File: src/rtl/tile_schedule_fsm_pkg.sv
// Shared types and constants for the blocked-matmul tile sequencer.
package tile_schedule_fsm_pkg;

    localparam int unsigned IdxW   = 2;
    localparam int unsigned CountW = 4;

    typedef enum logic [2:0] {
        StIdle,
        StLoad,
        StStart,
        StWait,
        StAccum,
        StNext,
        StDone
    } state_e;

    function automatic int unsigned calc_nb(int unsigned matrix_size, int unsigned block_size);
        return matrix_size / block_size;
    endfunction

endpackage

File: src/rtl/tile_schedule_fsm_if.sv
// Start/done handshake plus splitter, systolic and accumulator control bundle.
interface tile_schedule_fsm_if;
    import tile_schedule_fsm_pkg::*;

    logic              start;
    logic              systolic_done;
    logic              done;
    logic              computation_valid;
    logic [IdxW-1:0]   a_row_idx;
    logic [IdxW-1:0]   a_col_idx;
    logic [IdxW-1:0]   b_row_idx;
    logic [IdxW-1:0]   b_col_idx;
    logic [IdxW-1:0]   c_row_idx;
    logic [IdxW-1:0]   c_col_idx;
    logic              start_systolic;
    logic              accumulate_result;
    logic [CountW-1:0] computation_count;

    // Sequencer side.
    modport master (
        input  start, systolic_done,
        output done, computation_valid, a_row_idx, a_col_idx, b_row_idx, b_col_idx,
               c_row_idx, c_col_idx, start_systolic, accumulate_result, computation_count
    );

    // Host and datapath side.
    modport slave (
        output start, systolic_done,
        input  done, computation_valid, a_row_idx, a_col_idx, b_row_idx, b_col_idx,
               c_row_idx, c_col_idx, start_systolic, accumulate_result, computation_count
    );

endinterface

File: src/rtl/tile_schedule_fsm_tile_index_counter.sv
// Nested i/j/k tile counter (k innermost) with linear step count and last-step flag.
module tile_index_counter
    import tile_schedule_fsm_pkg::*;
#(
    parameter int unsigned Nb = 2
) (
    input  logic              clk,
    input  logic              rst_n,
    input  logic              clear_i,
    input  logic              advance_i,
    output logic [IdxW-1:0]   i_o,
    output logic [IdxW-1:0]   j_o,
    output logic [IdxW-1:0]   k_o,
    output logic [CountW-1:0] count_o,
    output logic              last_o
);

    localparam logic [IdxW-1:0] IdxMax = IdxW'(Nb - 1);

    logic [IdxW-1:0]   i_q, i_d, j_q, j_d, k_q, k_d;
    logic [CountW-1:0] count_q, count_d;

    always_comb begin
        i_d     = i_q;
        j_d     = j_q;
        k_d     = k_q;
        count_d = count_q;
        if (clear_i) begin
            i_d     = '0;
            j_d     = '0;
            k_d     = '0;
            count_d = '0;
        end else if (advance_i) begin
            count_d = count_q + CountW'(1);
            if (k_q == IdxMax) begin
                k_d = '0;
                if (j_q == IdxMax) begin
                    j_d = '0;
                    i_d = (i_q == IdxMax) ? '0 : i_q + IdxW'(1);
                end else begin
                    j_d = j_q + IdxW'(1);
                end
            end else begin
                k_d = k_q + IdxW'(1);
            end
        end
    end

    // rst_n is active-high despite its name.
    always_ff @(posedge clk or posedge rst_n) begin
        if (rst_n) begin
            i_q     <= '0;
            j_q     <= '0;
            k_q     <= '0;
            count_q <= '0;
        end else begin
            i_q     <= i_d;
            j_q     <= j_d;
            k_q     <= k_d;
            count_q <= count_d;
        end
    end

    assign i_o     = i_q;
    assign j_o     = j_q;
    assign k_o     = k_q;
    assign count_o = count_q;
    assign last_o  = (i_q == IdxMax) && (j_q == IdxMax) && (k_q == IdxMax);

endmodule

File: src/rtl/tile_schedule_fsm.sv
// Walks every (output block, reduction block) pair: load, launch systolic, wait, accumulate.
module tile_schedule_fsm
    import tile_schedule_fsm_pkg::*;
#(
    parameter int unsigned MATRIX_SIZE = 128,
    parameter int unsigned BLOCK_SIZE  = 64
) (
    input logic                 clk,
    input logic                 rst_n,
    tile_schedule_fsm_if.master bus
);

    localparam int unsigned Nb = calc_nb(MATRIX_SIZE, BLOCK_SIZE);

    state_e          state_q, state_d;
    logic            cnt_clear, cnt_advance, cnt_last;
    logic [IdxW-1:0] idx_i, idx_j, idx_k;

    tile_index_counter #(
        .Nb (Nb)
    ) u_counter (
        .clk       (clk),
        .rst_n     (rst_n),
        .clear_i   (cnt_clear),
        .advance_i (cnt_advance),
        .i_o       (idx_i),
        .j_o       (idx_j),
        .k_o       (idx_k),
        .count_o   (bus.computation_count),
        .last_o    (cnt_last)
    );

    always_comb begin
        state_d     = state_q;
        cnt_clear   = 1'b0;
        cnt_advance = 1'b0;
        unique case (state_q)
            StIdle: begin
                if (bus.start) begin
                    state_d   = StLoad;
                    cnt_clear = 1'b1;
                end
            end
            StLoad:  state_d = StStart;
            StStart: state_d = StWait;
            StWait:  if (bus.systolic_done) state_d = StAccum;
            StAccum: state_d = StNext;
            StNext: begin
                // cnt_last reflects the step just finished, before the advance lands.
                cnt_advance = 1'b1;
                state_d     = cnt_last ? StDone : StLoad;
            end
            StDone:  state_d = StIdle;
            default: state_d = StIdle;
        endcase
    end

    // rst_n is active-high despite its name.
    always_ff @(posedge clk or posedge rst_n) begin
        if (rst_n) begin
            state_q <= StIdle;
        end else begin
            state_q <= state_d;
        end
    end

    assign bus.done              = (state_q == StDone);
    assign bus.start_systolic    = (state_q == StStart);
    assign bus.accumulate_result = (state_q == StAccum);
    assign bus.computation_valid = (state_q == StLoad) || (state_q == StStart) ||
                                   (state_q == StWait) || (state_q == StAccum);

    assign bus.a_row_idx = idx_i;
    assign bus.a_col_idx = idx_k;
    assign bus.b_row_idx = idx_k;
    assign bus.b_col_idx = idx_j;
    assign bus.c_row_idx = idx_i;
    assign bus.c_col_idx = idx_j;

endmodule

File: src/flat_wrapper.sv
// flat-port wrapper written by rule: the top's interface ports become plain ports
module tile_schedule_fsm_flat import tile_schedule_fsm_pkg::*;
#(
    parameter int unsigned MATRIX_SIZE = 128,
    parameter int unsigned BLOCK_SIZE  = 64
)
  (clk, rst_n, bus_start, bus_systolic_done, bus_done, bus_computation_valid, bus_a_row_idx, bus_a_col_idx, bus_b_row_idx, bus_b_col_idx, bus_c_row_idx, bus_c_col_idx, bus_start_systolic, bus_accumulate_result, bus_computation_count);
  tile_schedule_fsm_if bus_i ();
  input logic clk;
  input logic rst_n;
  input wire logic [$bits(bus_i.start)-1:0] bus_start;
  input wire logic [$bits(bus_i.systolic_done)-1:0] bus_systolic_done;
  output wire logic [$bits(bus_i.done)-1:0] bus_done;
  output wire logic [$bits(bus_i.computation_valid)-1:0] bus_computation_valid;
  output wire logic [$bits(bus_i.a_row_idx)-1:0] bus_a_row_idx;
  output wire logic [$bits(bus_i.a_col_idx)-1:0] bus_a_col_idx;
  output wire logic [$bits(bus_i.b_row_idx)-1:0] bus_b_row_idx;
  output wire logic [$bits(bus_i.b_col_idx)-1:0] bus_b_col_idx;
  output wire logic [$bits(bus_i.c_row_idx)-1:0] bus_c_row_idx;
  output wire logic [$bits(bus_i.c_col_idx)-1:0] bus_c_col_idx;
  output wire logic [$bits(bus_i.start_systolic)-1:0] bus_start_systolic;
  output wire logic [$bits(bus_i.accumulate_result)-1:0] bus_accumulate_result;
  output wire logic [$bits(bus_i.computation_count)-1:0] bus_computation_count;
  assign bus_i.start = bus_start;
  assign bus_i.systolic_done = bus_systolic_done;
  assign bus_done = bus_i.done;
  assign bus_computation_valid = bus_i.computation_valid;
  assign bus_a_row_idx = bus_i.a_row_idx;
  assign bus_a_col_idx = bus_i.a_col_idx;
  assign bus_b_row_idx = bus_i.b_row_idx;
  assign bus_b_col_idx = bus_i.b_col_idx;
  assign bus_c_row_idx = bus_i.c_row_idx;
  assign bus_c_col_idx = bus_i.c_col_idx;
  assign bus_start_systolic = bus_i.start_systolic;
  assign bus_accumulate_result = bus_i.accumulate_result;
  assign bus_computation_count = bus_i.computation_count;
  tile_schedule_fsm #(.MATRIX_SIZE(MATRIX_SIZE), .BLOCK_SIZE(BLOCK_SIZE)) u_core (.clk(clk), .rst_n(rst_n), .bus(bus_i));
endmodule
File: config.mk
export PLATFORM = ihp-sg13g2
export DESIGN_NAME = tile_schedule_fsm_flat
export DESIGN_NICKNAME = d
export VERILOG_FILES = /design/src/rtl/tile_schedule_fsm_pkg.sv /design/src/rtl/tile_schedule_fsm_if.sv /design/src/rtl/tile_schedule_fsm_tile_index_counter.sv /design/src/rtl/tile_schedule_fsm.sv /design/src/flat_wrapper.sv
export SDC_FILE = /design/constraint.sdc
export NUM_CORES = 1
export LEC_CHECK = 0
export BUFFER_PORTS_ARGS = -buffer_cell sg13g2_buf_2
export CORE_AREA = 18 18 81 84
export DETAILED_ROUTE_END_ITERATION = 10
export DIE_AREA = 0 0 99 102
export PLACE_DENSITY_LB_ADDON = 0.08
export SETUP_SLACK_MARGIN = 0.05
export SYNTH_ARGS = -nofsm -noshare
export SYNTH_HDL_FRONTEND = slang
export SYNTH_SLANG_ARGS = --single-unit
File: constraint.sdc
create_clock -name clk -period 1.2 [get_ports clk]
set_input_delay 0.06 -clock clk [delete_from_list [all_inputs] [get_ports clk]]
set_output_delay 0.06 -clock clk [all_outputs]
set_load 0.01 [all_outputs]
==> results of run 1 <==
[power by group]
group          internal [mW]  switching [mW]
clock network         0.0528          0.0868
registers              0.788          0.0857
logic                  0.274           0.299
[layout make-up]
type	count	area, um^2	share of cell area
clock buffers	3	27.2	0.0177
clock inverters	1	5.44	0.00355
inverters	12	65.3	0.0426
multi-input cells	51	546	0.356
flip-flops and latches	13	637	0.415
repair buffers	29	254	0.165
[per-stage QoR]
step | hold WS [ns] | std cells | area [um^2]
finish | 0.0459 | 109 | 1530
global placement | 0.230 | 105 | 1500
floorplan | 0.147 | 85 | 1330
CTS | 0.0335 | 109 | 1530
detailed placement | 0.230 | 105 | 1500
global route | 0.0356 | 109 | 1530
[worst max path at each step]
stage                                              from                             endpoint  cells past startpoint
floorplan           u_core.u_counter.j_o[0]$_DFFE_PP0P_        u_core.state_q[1]$_DFFE_PP0P_                      3
global placement          u_core.state_q[0]$_DFFE_PP0P_  u_core.u_counter.j_o[0]$_DFFE_PP0P_                      4
detailed placement        u_core.state_q[0]$_DFFE_PP0P_  u_core.u_counter.j_o[0]$_DFFE_PP0P_                      4
CTS                       u_core.state_q[0]$_DFFE_PP0P_                bus_computation_valid                      4
global route              u_core.state_q[0]$_DFFE_PP0P_                bus_computation_valid                      4
finish                    u_core.state_q[0]$_DFFE_PP0P_                bus_computation_valid                      4
[routing by layer]
metal | part of all wire | vias up
Metal1 | - | 335
Metal2 | 0.50 | 272
Metal3 | 0.49 | 2
Metal4 | 0.0057 | 0
Metal5 | 0 | -
[cells in the final DEF, fill, tap and decap left out]
cell / netlist / final
nor2_1: 6 / 6
and2_1: 4 / 4
o21ai_1: 2 / 2
nand3b_1: 3 / 3
a21oi_1: 5 / 5
nand2b_1: 4 / 4
dfrbpq_1: 13 / 13
and3_1: 1 / 1
nor2b_1: 4 / 4
buf_1: 6 / 5
nor3_1: 5 / 5
or4_1: 1 / 1
a221oi_1: 2 / 2
or3_1: 2 / 2
nor4_1: 4 / 4
xnor2_1: 3 / 3
nor3_2: 1 / 1
nand2_1: 1 / 1
inv_1: 12 / 13
buf_2: 1 / 27
mux2_1: 3 / 3
[critical path, stage by stage (launching register included)]
cell,delay (ns)
dfrbpq_1,0.24
nor2_1,0.17
buf_1,0.14
xnor2_1,0.09
buf_2,0.10
[registers in the layout (all words and copies together) (netlist names)]
signal,count
u_core.u_counter.k_o,2
u_core.state_q,3
u_core.u_counter.j_o,2
u_core.u_counter.count_o,4
u_core.u_counter.i_o,2
[logic make-up (layout without fill, tap and decap cells)]
| group | Yosys count | after routing | synth area share |
|---|---|---|---|
| simple gates | 36 | 36 | 0.267 |
| buf+inv | 21 | 45 | 0.111 |
| flops | 13 | 13 | 0.479 |
| compound gates | 9 | 9 | 0.0696 |
| xor+xnor | 3 | 3 | 0.0327 |
| mux | 3 | 3 | 0.0409 |
==> results.md, run 1 <==
- Synth top cells by count: dfrbpq_1, inv_1, buf_1, nor2_1
- Critical Path AT: 0.91 ns
- Required time of the critical path: 1.14 ns
- Min-Delay Endpoint: u_core.state_q[1]$_DFFE_PP0P_
- Kind of critical path: register to output pin
- Mapped Cells: 85
- CTS clock-pin slew for the worst setup and hold paths: ~0.070 ns
- CP startpoint kind: register
- GRT Util Overall: 0.0377
- GR Util Metal4: 0
- Worst Tran Pin Value: 0.210 ns
- Crit end category: output pin
- Die ar.: roughly 10000 um^2
- Pre-CTS WS: roughly 0.25 ns
- CTS Root Cell: buf_2
- Synth Net Count: 89
- Max_cap viols: 0
- Crit-path max FO: 7
- Register area share after synthesis: 0.479
- Syn avg cell area: between 15 and 20 um^2
- Worst setup margin: between 0.2 and 0.25 ns
- Max Fclk: approximately 1.0 GHz
- Tap Count: 0
- Iteration-0 DRC Markers: 40
- Initial antenna violation count: 0
- Post-CTS sizing: 0
- Pins Over Slew Limit: 0
- Share of post-route cells with drive strength above 1: 0.257
- Die Ht: between 100 and 150 um
- Final-layout fill cell count: ~270
- GRT Residual Overflow: 0
- Status: complete, no violations
- Metal3 Track Usage GR: 0.0621
- Inserted Clock Buffers: 3
- Initial Util: 0.332
- Worst Hold Class: input pin to register
- Final hold violations: 0
- WL Metal2: between 1 and 1.5 mm
- Ys flop type: dfrbpq_1
- Post-synth top area cell: dfrbpq_1
- First-pass GRT wire length: around 4.1 mm
- Routed wl Metal4: roughly 14 um
- R2r startpoint: u_core.state_q[0]$_DFFE_PP0P_
- Via count: between 600 and 700
- R2R cell count: 4
- Hold Buf Count CTS: 0
- Register bit total from synthesis: 13
- Largest net degree at the start of global routing: 9
- CTS H-Tree Depth: 1
- # Post-CTS Setup Buffers: 0
- Worst hold start: bus_systolic_done
- Num rows: 17
- Post-DP HPWL: about 2.0 mm
- Yosys top cell area share: 0.479
- Synth warnings: 1
- # nets final: 114
- Post-route ant nets: 0
- # DRC: 0
- Avg WL per Cell: ~22 um
- DRT Pass-1 Iters: 4
- Sum Neg Setup Slack: 0 ns
- Critical R2R Capture: u_core.u_counter.j_o[0]$_DFFE_PP0P_
- DR vias/cell: between 5 and 6
- Clock latency on the worst-skew pair: approximately 0.17 ns
- Final setup violation count: 0
- Finished Core Util: 0.383
- Total Wirelength: between 2 and 2.5 mm
- Worst vdd ir: between 4 and 5 mV
- Max clock buf depth: 2
- GP Congestion: around 0.48
- Die width: ~99 um
- Synthesized area: ~1300 um^2
- LEAKAGE: ~160 nW
- Metal2 global-route usage: 0.0912
- Clock tree sinks: 13
- Pwr/cell area: 1030 nW/um^2
- CORE AREA: ~4000 um^2
- Max-slew headroom: 0.916
- Vias in the first global route: 705
- Worst Hold Path Cells: 2
- Period utilization: 0.809
- Most frequent cell after synthesis: dfrbpq_1
- Area growth, synth to finish: 15.4%
- # diodes: 0
- DR WL Metal3: roughly 1.2 mm
- Synth area leaders: dfrbpq_1, inv_1, mux2_1
- I/O Buffers: 23
- Io pins: 24
- Reg-to-reg slack, setup: around 0.23 ns
- Layout Skew: ~0.0006 ns
- Busiest layer in global routing: Metal2
- Fin crit period: between 0.9 and 1 ns
- CTS tree: done
- Synth unique cells: 22
- RSZ-0062 raised after global routing: no
- Max-fanout violation count: 0
- Total power: approximately 1.6 mW
Power figures use the tool's default switching activity.
==> inputs of run 2 (changes only) <==
==> constraint.sdc (replaced) <==
create_clock -name clk -period 1 [get_ports clk]
set_input_delay 0.05 -clock clk [delete_from_list [all_inputs] [get_ports clk]]
set_output_delay 0.05 -clock clk [all_outputs]
set_load 0.01 [all_outputs]
==> results.md, run 2 (synthesis results as in run 1) <==
- Status: complete, no violations (unchanged)
- CTS H-Tree Depth: 1 (unchanged)
- GRT Residual Overflow: 0 (unchanged)
- Final setup violation count: 0 (unchanged)
- Post-route insts no fill: 117 (was 109)
- RSZ-0062 raised after global routing: no (unchanged)
- Worst vdd ir: 4.99 mV (was 4.70 mV)
- Max_cap viols: 0 (unchanged)
- CP startpoint kind: register (unchanged)
- Initial antenna violation count: 0 (unchanged)
- Post-route ant nets: 0 (unchanged)
- Largest net degree at the start of global routing: 9 (unchanged)
- # diodes: 0 (unchanged)
- LEAKAGE: 152 nW (was 158 nW)
- Tap Count: 0 (unchanged)
- Hold Buf Count CTS: 0 (unchanged)
- Initial Util: 0.332 (unchanged)
- Clock power frac: 0.088 (about the same)
- Placed cells: 111 (was 105)
- DR vias/cell: 5.47 (was 5.59)
- DRT Pass-1 Iters: 4 (unchanged)
- GP Congestion: 0.478 (about the same)
- Post-DP HPWL: 2.05 mm (was 1.96 mm)
- Largest register FFs: 4 (unchanged)
- Die width: 99 um (unchanged)
- Clock latency on the worst-skew pair: 0.18 ns (was 0.17 ns)
- Crit-path max FO: 5 (was 7)
- Net Sw Power: 613 uW (was 471 uW)
- GRT Util Overall: 0.0402 (was 0.0377)
- Iteration-0 DRC Markers: 14 (was 40)
- Busiest layer in global routing: Metal2 (unchanged)
- Layout Skew: 0.00297 ns (was 0.000588 ns)
- Critical Path AT: 0.90 ns (was 0.91 ns)
- Total Wirelength: 2.62 mm (was 2.45 mm)
- Final-layout fill cell count: 270 (was 273)
- Required time of the critical path: 1.03 ns (was 1.14 ns)
- Most frequent cells in the layout: buf_2, inv_1, dfrbpq_1 (unchanged)
- Fin crit period: 0.871 ns
- Max-fanout violation count: 0 (unchanged)
- Kind of critical path: register to register (was register to output pin)
- Finished Core Util: 0.409 (was 0.383)
- Max clock buf depth: 2 (unchanged)
- CTS clock-pin slew for the worst setup and hold paths: 0.08 ns (was 0.07 ns)
- Max Fclk: between 1 and 1.5 GHz
- CORE AREA: 4010 um^2 (unchanged)
- Avg WL per Cell: 22.4 um (was 22.5 um)
- CTS tree: done (unchanged)
- Pwr/cell area: 1230 nW/um^2 (was 1030 nW/um^2)
- Area growth, synth to finish: 23.3% (was 15.4%)
- Sum Neg Setup Slack: 0 ns (unchanged)
- Switching share of power: 0.304 (was 0.297)
- Die ar.: 10100 um^2 (unchanged)
- GR Util Metal4: 0 (unchanged)
- # DRC: 0 (unchanged)
- Reg power frac: 0.506 (was 0.551)
- Num rows: 17 (unchanged)
- # nets final: 122 (was 114)
- Metal2 global-route usage: 0.0964 (was 0.0912)
- First-pass GRT wire length: 4.37 mm (was 4.10 mm)
- Pins Over Slew Limit: 0 (unchanged)
- Metal3 Track Usage GR: 0.0669 (was 0.0621)
- Crit end category: register (was output pin)
- Vias in the first global route: 716 (was 705)
- Inserted Clock Buffers: 3 (unchanged)
- I/O Buffers: 23 (unchanged)
- Max-slew headroom: 0.934 (was 0.916)
- Period utilization: 0.871
- Storage cell area: 639 um^2 (was 637 um^2)
- Clock tree sinks: 13 (unchanged)
- Total power: 2.01 mW (was 1.59 mW)
- Final hold violations: 0 (unchanged)
- Share of post-route cells with drive strength above 1: 0.333 (was 0.257)
- Internal power: 1.40 mW (was 1.11 mW)
- Die Ht: 102 um (unchanged)
- Most common cell after layout, fill and taps aside: buf_2 (unchanged)
- Multi-input gate area: 575 um^2 (was 546 um^2)
- Io pins: 24 (unchanged)
- CTS Root Cell: buf_2 (unchanged)
- Via count: 640 (was 609)
- Worst Hold Class: input pin to register (unchanged)
- Combinational group share of total power: 0.407 (was 0.361)
- Worst Tran Pin Value: 0.167 ns (was 0.210 ns)
[run 2: changes by cell type in the layout (fill, tap and decap cells not counted)]
| cell | delta |
|---|---|
| buf_1 | +2 |
| buf_2 | +5 |
| buf_4 | +1 |
| dfrbpq_1 | -1 |
| dfrbpq_2 | +1 |
| nor2_1 | -2 |
| nor2_2 | +2 |
| nor4_1 | -2 |
| nor4_2 | +2 |
[run 2: cell type report]
class,instances,area share
clock buffers,3,0.0166
inverters,12,0.0398
repair buffers,37,0.200
multi-input cells,51,0.351
clock inverters,1,0.00332
flip-flops and latches,13,0.389
[run 2: worst max-delay path, stage by stage, from the launching register on]
cell and delay (ns):
dfrbpq_1 0.23, nand2b_1 0.16, or4_1 0.19, a221oi_1 0.15
[run 2: routing by layer]
layer,vias to the layer above,wire (um)
Metal1,351,-
Metal2,285,1250
Metal3,4,1340
Metal4,0,25
Metal5,-,0
[run 2: final timing paths]
path                                                     start                                 endpoint  slack (ns)  cells past startpoint
setup / recovery           u_core.u_counter.j_o[1]$_DFFE_PP0P_            u_core.state_q[1]$_DFFE_PP0P_        0.13                      3
min in group asynchronous                                rst_n  u_core.u_counter.count_o[0]$_DFFE_PP0P_        0.19                      2
hold reg to reg            u_core.u_counter.k_o[1]$_DFFE_PP0P_      u_core.u_counter.k_o[1]$_DFFE_PP0P_        0.33                      2
hold / removal                               bus_systolic_done            u_core.state_q[1]$_DFFE_PP0P_        0.05                      2
setup reg to reg           u_core.u_counter.j_o[1]$_DFFE_PP0P_            u_core.state_q[1]$_DFFE_PP0P_        0.13                      3
max in group asynchronous                                rst_n      u_core.u_counter.k_o[1]$_DFFE_PP0P_        0.60                      3
[run 2: metrics by stage]
stage | setup WS (ns) | area [um^2] | hold slack (ns)
global placement | 0.0706 | 1550 | 0.239
CTS | 0.0556 | 1580 | 0.0435
detailed placement | 0.0953 | 1550 | 0.241
finish | 0.129 | 1640 | 0.0471
floorplan | 0.155 | 1330 | 0.137
global route | 0.0517 | 1640 | 0.0336
[run 2: power groups by stage]
stage	Clock (mW)	Sequential (mW)	Combinational (mW)
3_5_place_dp	0	1.03	0.776
4_1_cts	0.186	1.01	0.788
6_report	0.177	1.02	0.819
2_1_floorplan	0	1.07	0.435
5_1_grt	0.201	1.04	0.921
3_3_place_gp	0	1.03	0.778
[run 2: timing repair]
action                                  4_1_cts  5_1_grt
setup buffers                                 0        2
gates resized for setup                       1        9
endpoints found under the setup margin        1       12
pin swaps                                     0        2
